==> src/rtl/pc_ras_unit.sv <==
// pc_ras_unit: program counter with in-block next-PC select and a circular return-address stack.
// Define PC_ALIGN_CHECK_EN to reject branch/call targets whose low two bits are non-zero.
module pc_ras_unit #(
   parameter int unsigned     PC_W      = 32,
   parameter logic [PC_W-1:0] RESET_PC  = '0,
   parameter int unsigned     INC       = 4,
   parameter int unsigned     RAS_DEPTH = 4
) (
   input  logic                               i_clk,
   input  logic                               i_rst_n,
   input  logic                               i_pc_w_c,
   input  logic [1:0]                         i_sel,
   input  logic [PC_W-1:0]                    i_target,
   output logic [PC_W-1:0]                    o_pc,
   output logic [PC_W-1:0]                    o_ras_top,
   output logic [$clog2(RAS_DEPTH+1)-1:0]     o_ras_cnt,
   output logic                               o_ras_empty,
   output logic                               o_ras_full,
   output logic                               o_ras_err,
   output logic                               o_align_err
);

   localparam int unsigned CNT_W = $clog2(RAS_DEPTH + 1);
   localparam int unsigned PTR_W = (RAS_DEPTH > 1) ? $clog2(RAS_DEPTH) : 1;

   localparam logic [1:0] SEL_SEQ    = 2'b00;
   localparam logic [1:0] SEL_BRANCH = 2'b01;
   localparam logic [1:0] SEL_CALL   = 2'b10;
   localparam logic [1:0] SEL_RET    = 2'b11;

   logic [PC_W-1:0]  pc_q, pc_d, pc_inc_c;
   logic [PC_W-1:0]  ras_q [RAS_DEPTH];
   logic [PTR_W-1:0] ptr_q, ptr_d, ptr_inc_c, ptr_dec_c;
   logic [CNT_W-1:0] cnt_q, cnt_d;
   logic             ras_err_q, ras_err_d;
   logic             push_c;
   logic             empty_c, full_c;
   logic             load_ok_c;

   assign pc_inc_c  = pc_q + PC_W'(INC);
   assign empty_c   = (cnt_q == '0);
   assign full_c    = (cnt_q == CNT_W'(RAS_DEPTH));
   assign ptr_inc_c = (ptr_q == PTR_W'(RAS_DEPTH - 1)) ? '0 : ptr_q + PTR_W'(1);
   assign ptr_dec_c = (ptr_q == '0) ? PTR_W'(RAS_DEPTH - 1) : ptr_q - PTR_W'(1);

`ifdef PC_ALIGN_CHECK_EN
   logic align_err_q, align_err_d;

   assign load_ok_c = (i_target[1:0] == 2'b00);

   // Misaligned branch/call targets latch the sticky alignment flag.
   always_comb begin
      align_err_d = align_err_q;
      if (i_pc_w_c && ((i_sel == SEL_BRANCH) || (i_sel == SEL_CALL)) && !load_ok_c)
         align_err_d = 1'b1;
   end

   always_ff @(posedge i_clk or negedge i_rst_n) begin
      if (!i_rst_n) align_err_q <= 1'b0;
      else          align_err_q <= align_err_d;
   end

   assign o_align_err = align_err_q;
`else
   assign load_ok_c   = 1'b1;
   assign o_align_err = 1'b0;
`endif

   // Next-PC and RAS pointer/count update.
   always_comb begin
      pc_d      = pc_q;
      ptr_d     = ptr_q;
      cnt_d     = cnt_q;
      ras_err_d = ras_err_q;
      push_c    = 1'b0;
      if (i_pc_w_c) begin
         case (i_sel)
            SEL_SEQ: pc_d = pc_inc_c;
            SEL_BRANCH: begin
               if (load_ok_c) pc_d = i_target;
            end
            SEL_CALL: begin
               if (load_ok_c) begin
                  pc_d   = i_target;
                  push_c = 1'b1;
                  ptr_d  = ptr_inc_c;
                  // A full stack overwrites its oldest slot, which is the one after top.
                  if (full_c) ras_err_d = 1'b1;
                  else        cnt_d     = cnt_q + CNT_W'(1);
               end
            end
            SEL_RET: begin
               if (empty_c) begin
                  pc_d      = pc_inc_c;
                  ras_err_d = 1'b1;
               end else begin
                  pc_d  = ras_q[ptr_q];
                  ptr_d = ptr_dec_c;
                  cnt_d = cnt_q - CNT_W'(1);
               end
            end
            default: pc_d = pc_q;
         endcase
      end
   end

   always_ff @(posedge i_clk or negedge i_rst_n) begin
      if (!i_rst_n) begin
         pc_q      <= RESET_PC;
         ptr_q     <= '0;
         cnt_q     <= '0;
         ras_err_q <= 1'b0;
      end else begin
         pc_q      <= pc_d;
         ptr_q     <= ptr_d;
         cnt_q     <= cnt_d;
         ras_err_q <= ras_err_d;
      end
   end

   // Return-address storage; the return address is taken from the pre-edge PC.
   always_ff @(posedge i_clk or negedge i_rst_n) begin
      if (!i_rst_n) begin
         for (int i = 0; i < int'(RAS_DEPTH); i++) ras_q[i] <= '0;
      end else if (push_c) begin
         ras_q[ptr_d] <= pc_inc_c;
      end
   end

   assign o_pc        = pc_q;
   assign o_ras_top   = empty_c ? '0 : ras_q[ptr_q];
   assign o_ras_cnt   = cnt_q;
   assign o_ras_empty = empty_c;
   assign o_ras_full  = full_c;
   assign o_ras_err   = ras_err_q;

endmodule

==> config.mk <==
export PLATFORM = ihp-sg13g2
export DESIGN_NAME = pc_ras_unit
export DESIGN_NICKNAME = d
export VERILOG_FILES = /design/src/rtl/pc_ras_unit.sv
export SDC_FILE = /design/constraint.sdc
export NUM_CORES = 1
export LEC_CHECK = 0
export ABC_AREA = 1
export BUFFER_PORTS_ARGS = -buffer_cell sg13g2_buf_2
export CORE_MARGIN = 35
export CORE_UTILIZATION = 40
export CTS_BUF_LIST = sg13g2_buf_8
export DETAILED_ROUTE_END_ITERATION = 7
export SYNTH_ARGS = -nofsm -noshare
export SYNTH_HDL_FRONTEND = slang
export SYNTH_SLANG_ARGS = --single-unit
export TNS_END_PERCENT = 10
==> constraint.sdc <==
create_clock -name i_clk -period 1.75 [get_ports i_clk]
set_input_delay 0 -clock i_clk [delete_from_list [all_inputs] [get_ports i_clk]]
set_output_delay 0 -clock i_clk [all_outputs]
set_load 0.005 [all_outputs]
* Word-level counts from Yosys, hierarchy flattened
Cells that the tools add are included.
** Operators by class
- Add/sub/neg operators :: 5
- Magnitude comparators :: 3
- Eq/ne operators :: 9
- Multiplexer cells :: 22
- Bitwise operators :: 2
- Reductions and logical operators :: 8
** Operators by type and width (count)
- 2-to-1 mux 32 bit :: 5
- bitwise mux 128 bit :: 1
- one-hot mux 32 bit (3 select lines) :: 1
- binary-select mux 32 bit (select 2 bit) :: 1
- demux 32 bit (select 2 bit) :: 1
- adder 32 x 3 -> 32 bit (second input constant) :: 1
- 2-to-1 mux 2 bit :: 4
- != test 2 bit (second input constant) :: 4
- AND reduction 4 bit :: 2
- equality test 2 bit (second input constant) :: 3
- greater-or-equal comparator 3 bit (second input constant) :: 2
- 2-to-1 mux 3 bit :: 2
- NOT 2 -> 3 bit :: 2
- one-hot mux 3 bit (2 select lines) :: 1
- zero test 2 bit :: 2
- 2-to-1 mux 1 bit :: 4
- one-hot mux 2 bit (2 select lines) :: 1
- adder 3 x 1 -> 3 bit (second input constant) :: 1
- equality test 3 bit (second input constant) :: 1
- zero test 3 bit :: 1
- < comparator 3 x 1 -> 1 bit (second input constant) :: 1
- subtractor 3 x 1 -> 3 bit (second input constant) :: 1
- adder 2 x 1 -> 2 bit (second input constant) :: 1
- equality test 2 x 1 -> 1 bit (second input constant) :: 1
- 5 further kinds :: 5
** Word-level totals
- Flip-flop bits (word level) :: 166
- Output and inout bits :: 71
- Logic and storage cells :: 57

* Logic depth before layout (Yosys ltp)
Gate-level depths: netlist of run 1.
- Word-level depth :: 11
- Gate-level depth with buffers :: 14
- Mapped depth without buffers :: 11

* Least setup slack after synthesis of run 1
OpenSTA, ideal clock, no wires.
- Kind :: register to register
- Start :: reg pc_q[2], in the netlist o_pc[2]
- End :: reg pc_q[21], in the netlist o_pc[21]
- Setup time :: 124 ps
- Arrival :: 1674 ps
- Slack :: -47 ps
- Stages on the path, launching flop included :: 15
- Cell sequence :: dfrbpq_1 > buf_8 > nand3_1 > buf_4 > nor3_2 > nand4_1 > nor3_2 > nand4_1 > buf_4 > nor2_1 > nand2b_2 > nor2_1 > xnor2_1 > nand2_1 > a21oi_1
** Between the ends
- Word-level cells in the longest chain between the ends :: 3
** RTL lines
- start, declared :: line 31 : logic [PC_W-1:0] pc_q, pc_d, pc_inc_c;
- start signal, assigned :: line 114 : pc_q <= pc_d;
- adder 32 x 3 -> 32 bit * :: line 40 : assign pc_inc_c = pc_q + PC_W'(INC);
- 2-to-1 mux 32 bit :: line 93 : if (empty_c) begin
- one-hot mux 32 bit (3 select lines) * :: line 77 : case (i_sel)
Every way passes the cells marked *; elsewhere a longest branch is shown, timed or not.
A chain may end at the register's enable or synchronous reset.

* Worst setup path after layout of run 1
- Start :: reg pc_q[2], in the netlist o_pc[2]
- End :: reg pc_q[31], in the netlist o_pc[31]
The elaborated chain is that of the path after synthesis.

==> run_summary.xml, run 1 <==
<?xml version="1.0" encoding="UTF-8"?>
<metrics>
  <group name="synth">
    <metric name="most_frequent_cell_after_synthesis" unit="">sg13g2_dfrbpq_1</metric>
    <metric name="ys_top_cells_by_count" unit="">166 x sg13g2_dfrbpq_1, 144 x sg13g2_a21oi_1, 125 x sg13g2_o21ai_1</metric>
    <metric name="synth_area_leader_cell" unit="">sg13g2_dfrbpq_1</metric>
    <metric name="synthTopCellsByArea" unit="">sg13g2_dfrbpq_1 54%, sg13g2_a21oi_1 8.6%, sg13g2_o21ai_1 7.5%</metric>
    <metric name="synthesis.area" unit="um2">15200</metric>
    <metric name="syn-instance-count" unit="">978</metric>
    <metric name="yosys_register_bits" unit="">166</metric>
    <metric name="ys.warnings.count" unit="">1</metric>
    <metric name="postSynthNetCount" unit="">1015</metric>
    <metric name="avgSynthCellArea" unit="um2">15.5</metric>
    <metric name="netlist-cell-type-count" unit="">26</metric>
    <metric name="predominant_post_synthesis_flop_cell" unit="">sg13g2_dfrbpq_1</metric>
    <metric name="synth.yosys.seq_area_share" unit="">0.536</metric>
    <metric name="synth_top_area_share" unit="">0.536</metric>
  </group>
  <group name="power_and_ir_drop">
    <metric name="pwr_density_cell" unit="nW/um2">850</metric>
    <metric name="totalPowerFinal" unit="W">0.0158</metric>
    <metric name="power.ir.vdd_worst" unit="V">0.0150</metric>
    <metric name="internal_power" unit="W">0.0113</metric>
    <metric name="power.leakage" unit="nW">1250</metric>
    <metric name="power_frac_clock" unit="">0.204</metric>
    <metric name="pwr-share-seq" unit="">0.501</metric>
    <metric name="pwr-share-comb" unit="">0.295</metric>
    <metric name="switching_share" unit="">0.284</metric>
    <metric name="switchingPower" unit="W">0.00449</metric>
  </group>
  <group name="die">
    <metric name="fp.dieH" unit="um">265</metric>
    <metric name="die_w" unit="um">265</metric>
    <metric name="rows" unit="">50</metric>
    <metric name="boundaryPins" unit="">108</metric>
    <metric name="fp.coreArea" unit="um2">36700</metric>
    <metric name="floorplan.initialDensity" unit="">0.413</metric>
    <metric name="tapcell.inserted" unit="">0</metric>
    <metric name="fp.dieArea" unit="um2">70100</metric>
  </group>
  <group name="run_status">
    <metric name="run_status" unit="">finished, violations left</metric>
    <metric name="failed_checks" unit="">fanout limit</metric>
  </group>
  <group name="sta">
    <metric name="unrepaired_setup_endpoints_after_global_routing" unit="">true</metric>
    <metric name="timing.max_slew.rel_slack" unit="">0.871</metric>
    <metric name="finalSetupViolations" unit="">0</metric>
    <metric name="finalCritPeriodShare" unit="">0.969</metric>
    <metric name="max_freq" unit="MHz">590</metric>
    <metric name="worst_hold_slack" unit="ps">40.2</metric>
    <metric name="drv_slew" unit="">0</metric>
    <metric name="worst-slew-pin-transition" unit="ps">324</metric>
    <metric name="hold_viol" unit="">0</metric>
    <metric name="fin_crit" unit="ps">1700</metric>
    <metric name="clock-skew-final" unit="ps">6.82</metric>
    <metric name="fanout_violations" unit="">1</metric>
  </group>
  <group name="setup_path">
    <metric name="critical_path_required" unit="ps">1930</metric>
    <metric name="crit_arrival" unit="ps">1880</metric>
    <metric name="end_kind" unit="">register</metric>
    <metric name="reg2reg_from" unit="">o_pc[2]</metric>
    <metric name="critical_path.startpoint" unit="">o_pc[2]</metric>
    <metric name="worst_setup_path_start_kind" unit="">register</metric>
    <metric name="cp_max_fo" unit="">7</metric>
    <metric name="path_class" unit="">reg -&gt; reg</metric>
  </group>
  <group name="grt">
    <metric name="first_global_vias" unit="">7939</metric>
    <metric name="grt_start_max_net_pins" unit="">17</metric>
    <metric name="gr-total-overflow" unit="">0</metric>
    <metric name="grt_util_metal2" unit="">0.162</metric>
    <metric name="grtUsagemetal4" unit="">0.00110</metric>
    <metric name="grt_usage" unit="">0.0685</metric>
    <metric name="groute.layer.metal3.usage" unit="">0.115</metric>
    <metric name="first_pass_grt_wire_length" unit="mm">55.2</metric>
    <metric name="grt_antenna_before_repair" unit="">0</metric>
    <metric name="gr-max-usage-layer" unit="">Metal2</metric>
  </group>
  <group name="routing">
    <metric name="routedWlPerCell" unit="um">29.3</metric>
    <metric name="vias_post_dr" unit="">7791</metric>
    <metric name="routed_wl" unit="mm">36.8</metric>
    <metric name="avgViaCountPerCell" unit="">6.21</metric>
    <metric name="drt-pass1-iter-count" unit="">4</metric>
    <metric name="detail-route-antenna-nets" unit="">0</metric>
    <metric name="drtIter0Drc" unit="">394</metric>
    <metric name="drc" unit="">0</metric>
  </group>
  <group name="finish">
    <metric name="synth_to_final_area_change" unit="%">22.7</metric>
    <metric name="finalNetCount" unit="">1287</metric>
    <metric name="post_layout_nonfiller_instances" unit="">1255</metric>
    <metric name="fillCellCount" unit="">2110</metric>
    <metric name="n_antenna_cell" unit="">0</metric>
    <metric name="post_route_cells_drive_above_1_share" unit="">0.164</metric>
  </group>
  <group name="min_path">
    <metric name="min-delay-start" unit="">i_sel[0]</metric>
    <metric name="worst_min_delay_path_class" unit="">in -&gt; reg</metric>
  </group>
  <group name="clock_tree">
    <metric name="ctsRootBufferMaster" unit="">sg13g2_buf_8</metric>
    <metric name="cts-root-to-sink-buffers" unit="">3</metric>
    <metric name="cts-buffers-inserted" unit="">49</metric>
    <metric name="insertion_delay" unit="ps">310</metric>
    <metric name="htree_levels" unit="">5</metric>
    <metric name="clock_sinks" unit="">166</metric>
    <metric name="path_clk_slew" unit="ps">30</metric>
    <metric name="tritoncts" unit="">built</metric>
  </group>
  <group name="placed_design">
    <metric name="detailed_place_hpwl" unit="mm">28.4</metric>
    <metric name="routabilityCongestion" unit="">0.534</metric>
    <metric name="port-buffer-count" unit="">106</metric>
    <metric name="dp.cells" unit="">1161</metric>
  </group>
  <group name="run">
    <metric name="max_capacitance_violation_count" unit="">0</metric>
  </group>
</metrics>
[logic make-up after synthesis]
logic type      synth area share
compound gates             0.209
xor+xnor                  0.0134
buf+inv                   0.0746
flops                      0.536
mux                       0.0239
other cells             0.000478
simple gates               0.142
[repair_timing]
action,4_1_cts,5_1_grt
gates resized for setup,3,25
hold endpoints to repair,31,1
setup endpoints to repair,35,70
setup buffers,3,3
pin swaps,2,6
hold buffers,31,1
[worst paths after layout]
check                             to  slack, ps  cells past startpoint
setup / recovery            o_pc[31]         50                     13
hold / removal              ptr_q[1]         40                      4
setup reg to reg            o_pc[31]         50                     13
hold reg to reg            ras_q[65]        290                      2
max in group asynchronous  ras_q[38]       1090                      4
min in group asynchronous  ras_q[30]         50                      2
[cell usage in the layout (no fill, tap or decap), drive strengths merged, types with 4 or more instances in the layout]
master	n
nand3	29
o21ai	125
dlygate4sd3	32
xnor2	13
nor2b	4
nor3	8
nand2	91
dfrbpq	166
and2	23
a21oi	144
mux2	20
nand4	4
a221oi	28
buf	314
nor2	109
inv	108
a22oi	30
[state kept, by name (all words and copies together), names as in the netlist]
name / count
o_pc: 32
o_ras_cnt: 3
o_ras_err: 1
ptr_q: 2
ras_q: 128
[final cells by class]
type | count | area [um2] | area share
clock buffer | 49 | 1160 | 0.0621
clock inverter | 7 | 38.1 | 0.00205
tie | 1 | 7.26 | 0.000390
timing repair buffer | 297 | 2770 | 0.149
multi-input combinational | 634 | 5950 | 0.320
inverter | 101 | 555 | 0.0298
sequential | 166 | 8130 | 0.437
[through the flow]
step,utilization,setup slack [ps],instance area (um2),setup TNS (ps)
final,0.507,54.3,18600,0
after global routing,0.507,-77.6,18600,-1000
after CTS,0.503,2.26,18500,0
after detailed placement,0.456,-47.5,16700,-268
after global placement,0.456,8.61,16700,0
after floorplan,-,-29.7,15200,-266
[power groups by stage]
stage	Sequential, W	Clock (W)	Combinational, W
after floorplan	0.00780	0	0.00269
after global routing	0.00805	0.00340	0.00530
final	0.00793	0.00323	0.00467
after detailed placement	0.00796	0	0.00462
after global placement	0.00794	0	0.00455
after CTS	0.00793	0.00323	0.00470
[per-layer routing]
layer / wire (um) / vias up
Metal2: 18700 / 3637
Metal1: - / 3989
Metal4: 987 / 0
Metal5: 0 / -
Metal3: 17100 / 165
[critical path: stages, from the launching register on]
cell and delay, ps:
sg13g2_dfrbpq_2 180, sg13g2_nand3_1 110, sg13g2_nor3_2 120, sg13g2_nand4_1 110
sg13g2_buf_2 120, sg13g2_nor3_2 80, sg13g2_nand4_1 110, sg13g2_buf_4 120
sg13g2_nor3_2 90, sg13g2_buf_8 110, sg13g2_nand3_1 150, sg13g2_nand2b_2 100
sg13g2_nand3_1 90, sg13g2_a21oi_1 80
No activity file was read; power rests on OpenSTA's default activity.
==> run 2: changes to the inputs <==
Settings changed: CORE_ASPECT_RATIO set to 2.
==> run 2 against run 1 <==
- the flow finishes with violations (fanout limit, setup timing)
- total power is essentially flat
- clock-buffer cell count is the same
- maximum frequency shrank 4.1%
- via count grew 2.2%
- cell count grew 1.6%
- combinational power is essentially flat
- setup slack lost 72 ps
- worst hold slack lost 20 ps
- critical endpoint is now ras_q[85]
- sequential power is essentially flat
==> run_summary.xml, run 2 (synthesized netlist as in run 1, its figures left out) <==
<?xml version="1.0" encoding="UTF-8"?>
<metrics>
  <group name="setup_path">
    <metric name="crit_path_max_incr_delay" unit="ps">180</metric>
    <metric name="worst_setup_path_start_kind" unit="">register</metric>
    <metric name="cp_max_fo" unit="">4</metric>
    <metric name="timing.rr.end" unit="">ras_q[85]</metric>
    <metric name="path_class" unit="">reg -&gt; reg</metric>
    <metric name="critical_path.startpoint" unit="">o_pc[3]</metric>
    <metric name="worstSetupEndpoint" unit="">ras_q[85]</metric>
    <metric name="worst_path_most_repeated_cell" unit="">sg13g2_buf_2</metric>
    <metric name="reg2reg_setup_slack" unit="ps">-20</metric>
    <metric name="critical_path.cell_chain" unit="">nand3_1 &gt; nor3_2 &gt; nand4_1 &gt; buf_2 &gt; nor3_2 &gt; nand4_1 &gt; buf_2 &gt; nor2_2 &gt; buf_8 &gt; nand2b_2 &gt; nor2_2 &gt; xnor2_1 &gt; buf_2 &gt; nand2_2 &gt; o21ai_1</metric>
    <metric name="crit_arrival" unit="ps">1940</metric>
    <metric name="critical_path_required" unit="ps">1920</metric>
    <metric name="critical_path.top_delay_family" unit="">simple AND/OR/NAND/NOR gates</metric>
    <metric name="path_depth" unit="">15</metric>
    <metric name="reg2regPathDepth" unit="">15</metric>
    <metric name="cp_num_buf_inv" unit="">4</metric>
    <metric name="reg2reg_from" unit="">o_pc[3]</metric>
    <metric name="slowest_stage" unit="">sg13g2_dfrbpq_1</metric>
    <metric name="end_kind" unit="">register</metric>
  </group>
  <group name="finish">
    <metric name="layout.cells.most_common_list" unit="">165 x sg13g2_dfrbpq_1, 142 x sg13g2_buf_1, 141 x sg13g2_a21oi_1, 137 x sg13g2_buf_2, 125 x sg13g2_o21ai_1</metric>
    <metric name="post_layout_nonfiller_instances" unit="">1275</metric>
    <metric name="registers.top_by_ff_count" unit="">ras_q</metric>
    <metric name="synth_to_final_area_change" unit="%">23.8</metric>
    <metric name="n_antenna_cell" unit="">0</metric>
    <metric name="fillCellCount" unit="">2188</metric>
    <metric name="flip_flop_count_of_the_largest_register_after_layout" unit="">128</metric>
    <metric name="finalNetCount" unit="">1307</metric>
    <metric name="post_route_cells_drive_above_1_share" unit="">0.173</metric>
    <metric name="final_common_cell" unit="">sg13g2_dfrbpq_1</metric>
  </group>
  <group name="grt">
    <metric name="gr-total-overflow" unit="">0</metric>
    <metric name="gr-max-usage-layer" unit="">Metal2</metric>
    <metric name="groute.layer.metal3.usage" unit="">0.101</metric>
    <metric name="grt_util_metal2" unit="">0.183</metric>
    <metric name="first_pass_grt_wire_length" unit="mm">56.1</metric>
    <metric name="first_global_vias" unit="">7923</metric>
    <metric name="grtUsagemetal4" unit="">0.00190</metric>
    <metric name="grt_start_max_net_pins" unit="">17</metric>
    <metric name="grt_usage" unit="">0.0693</metric>
    <metric name="grt_antenna_before_repair" unit="">0</metric>
  </group>
  <group name="sta">
    <metric name="hold_viol" unit="">0</metric>
    <metric name="postLayoutSetupSlackWorst" unit="ps">-18.0</metric>
    <metric name="drv_slew" unit="">0</metric>
    <metric name="unrepaired_setup_endpoints_after_global_routing" unit="">true</metric>
    <metric name="fanout_violations" unit="">1</metric>
    <metric name="timing.max_slew.rel_slack" unit="">0.812</metric>
    <metric name="worst-slew-pin-transition" unit="ps">472</metric>
    <metric name="fin_crit" unit="ps">1770</metric>
    <metric name="setup_total_negative_slack" unit="ps">-77.1</metric>
    <metric name="max_freq" unit="MHz">566</metric>
    <metric name="finalCritPeriodShare" unit="">1.01</metric>
    <metric name="clock-skew-final" unit="ps">7.79</metric>
    <metric name="finalSetupViolations" unit="">6</metric>
  </group>
  <group name="die">
    <metric name="fp.dieArea" unit="um2">71800</metric>
    <metric name="rows" unit="">72</metric>
    <metric name="floorplan.initialDensity" unit="">0.406</metric>
    <metric name="die_w" unit="um">208</metric>
    <metric name="boundaryPins" unit="">108</metric>
    <metric name="fp.coreArea" unit="um2">37400</metric>
    <metric name="fp.dieH" unit="um">345</metric>
    <metric name="tapcell.inserted" unit="">0</metric>
  </group>
  <group name="placed_design">
    <metric name="post-place-ws" unit="ps">-13.0</metric>
    <metric name="routabilityCongestion" unit="">0.518</metric>
    <metric name="dp.cells" unit="">1169</metric>
    <metric name="detailed_place_hpwl" unit="mm">29.7</metric>
    <metric name="port-buffer-count" unit="">106</metric>
  </group>
  <group name="power_and_ir_drop">
    <metric name="power.leakage" unit="nW">1270</metric>
    <metric name="power.ir.vdd_worst" unit="V">0.0109</metric>
    <metric name="internal_power" unit="W">0.0113</metric>
    <metric name="pwr_density_cell" unit="nW/um2">842</metric>
    <metric name="switchingPower" unit="W">0.00448</metric>
    <metric name="switching_share" unit="">0.283</metric>
    <metric name="power_frac_clock" unit="">0.202</metric>
    <metric name="pwr-share-comb" unit="">0.296</metric>
    <metric name="pwr-share-seq" unit="">0.502</metric>
    <metric name="totalPowerFinal" unit="W">0.0158</metric>
  </group>
  <group name="min_path">
    <metric name="worst_min_delay_path_class" unit="">in -&gt; reg</metric>
  </group>
  <group name="run">
    <metric name="max_capacitance_violation_count" unit="">0</metric>
  </group>
  <group name="routing">
    <metric name="detail_route.wirelength.metal2" unit="mm">20.6</metric>
    <metric name="avgViaCountPerCell" unit="">6.25</metric>
    <metric name="detail-route-antenna-nets" unit="">0</metric>
    <metric name="routed_wl" unit="mm">38.0</metric>
    <metric name="vias_post_dr" unit="">7964</metric>
    <metric name="routedWlPerCell" unit="um">29.8</metric>
    <metric name="routed-wl-metal3" unit="mm">15.6</metric>
    <metric name="drt-pass1-iter-count" unit="">5</metric>
    <metric name="metal4_wire_length" unit="mm">1.79</metric>
    <metric name="drc" unit="">0</metric>
    <metric name="drtIter0Drc" unit="">436</metric>
  </group>
  <group name="clock_tree">
    <metric name="cts-root-to-sink-buffers" unit="">3</metric>
    <metric name="path_clk_slew" unit="ps">30</metric>
    <metric name="tritoncts" unit="">built</metric>
    <metric name="htree_levels" unit="">5</metric>
    <metric name="cts-buffers-inserted" unit="">49</metric>
    <metric name="insertion_delay" unit="ps">310</metric>
    <metric name="clock_sinks" unit="">166</metric>
    <metric name="ctsRootBufferMaster" unit="">sg13g2_buf_8</metric>
  </group>
  <group name="run_status">
    <metric name="failed_checks" unit="">fanout limit, setup timing</metric>
    <metric name="run_status" unit="">finished, violations left</metric>
  </group>
</metrics>
[run 2: changes by cell type in the layout (fill, tap and decap cells not counted), sizes merged]
cell	delta
buf	+19
dlygate4sd3	+1
[run 2: power groups by stage]
stage               sequential (W)  clock [W]  combinational (W)
finish                     0.00795    0.00319            0.00468
global placement           0.00794          0            0.00456
CTS                        0.00795    0.00322            0.00471
detailed placement         0.00797          0            0.00462
floorplan                  0.00780          0            0.00269
global route               0.00807    0.00337            0.00530
[run 2: stage by stage]
| step | util | hold slack, ps | cell area, um2 |
|---|---|---|---|
| floorplan | - | 97.0 | 15200 |
| global placement | 0.450 | 217 | 16800 |
| detailed placement | 0.450 | 223 | 16800 |
| CTS | 0.497 | 7.79 | 18600 |
| global route | 0.503 | 3.84 | 18800 |
| finish | 0.503 | 20.3 | 18800 |
[run 2: area by class of cell]
| cell class | count | area (um2) | share of cell area |
|---|---|---|---|
| Multi-Input combinational cell | 634 | 5980 | 0.318 |
| Clock buffer | 49 | 1160 | 0.0615 |
| Timing Repair Buffer | 317 | 2910 | 0.155 |
| Inverter | 101 | 553 | 0.0295 |
| Sequential cell | 166 | 8130 | 0.433 |
| Clock inverter | 7 | 38.1 | 0.00203 |
| Tie cell | 1 | 7.26 | 0.000386 |
[run 2: repair_timing]
item,4_1_cts,5_1_grt
hold buffers,33,0
endpoints found under the hold margin,34,0
gates resized for setup,3,32
pin swaps,1,2
setup buffers,2,15
setup endpoints to repair,14,78
[run 2: worst min-delay path by stage]
stage,startpoint,end,slack (ps),cells past startpoint
3_3_place_gp,i_target[1],o_pc[1],220,3
3_5_place_dp,i_target[5],o_pc[5],220,3
2_1_floorplan,i_rst_n,o_pc[0],100,0
6_report,i_target[23],o_pc[23],20,3
4_1_cts,i_target[23],o_pc[23],8,3
5_1_grt,i_target[23],o_pc[23],4,3
[run 2: metal layers]
layer | vias to the layer above | part of all wire
Metal4 | 8 | 0.047
Metal1 | 4030 | -
Metal5 | - | 0.0019
Metal2 | 3689 | 0.54
Metal3 | 237 | 0.41
[run 2: worst min-delay path, delay by kind of cell]
| family | cells | cell delay [ps] |
|---|---|---|
| AO/OA/AOI/OAI | 2 | 200 |
| buffers and inverters | 1 | 50 |
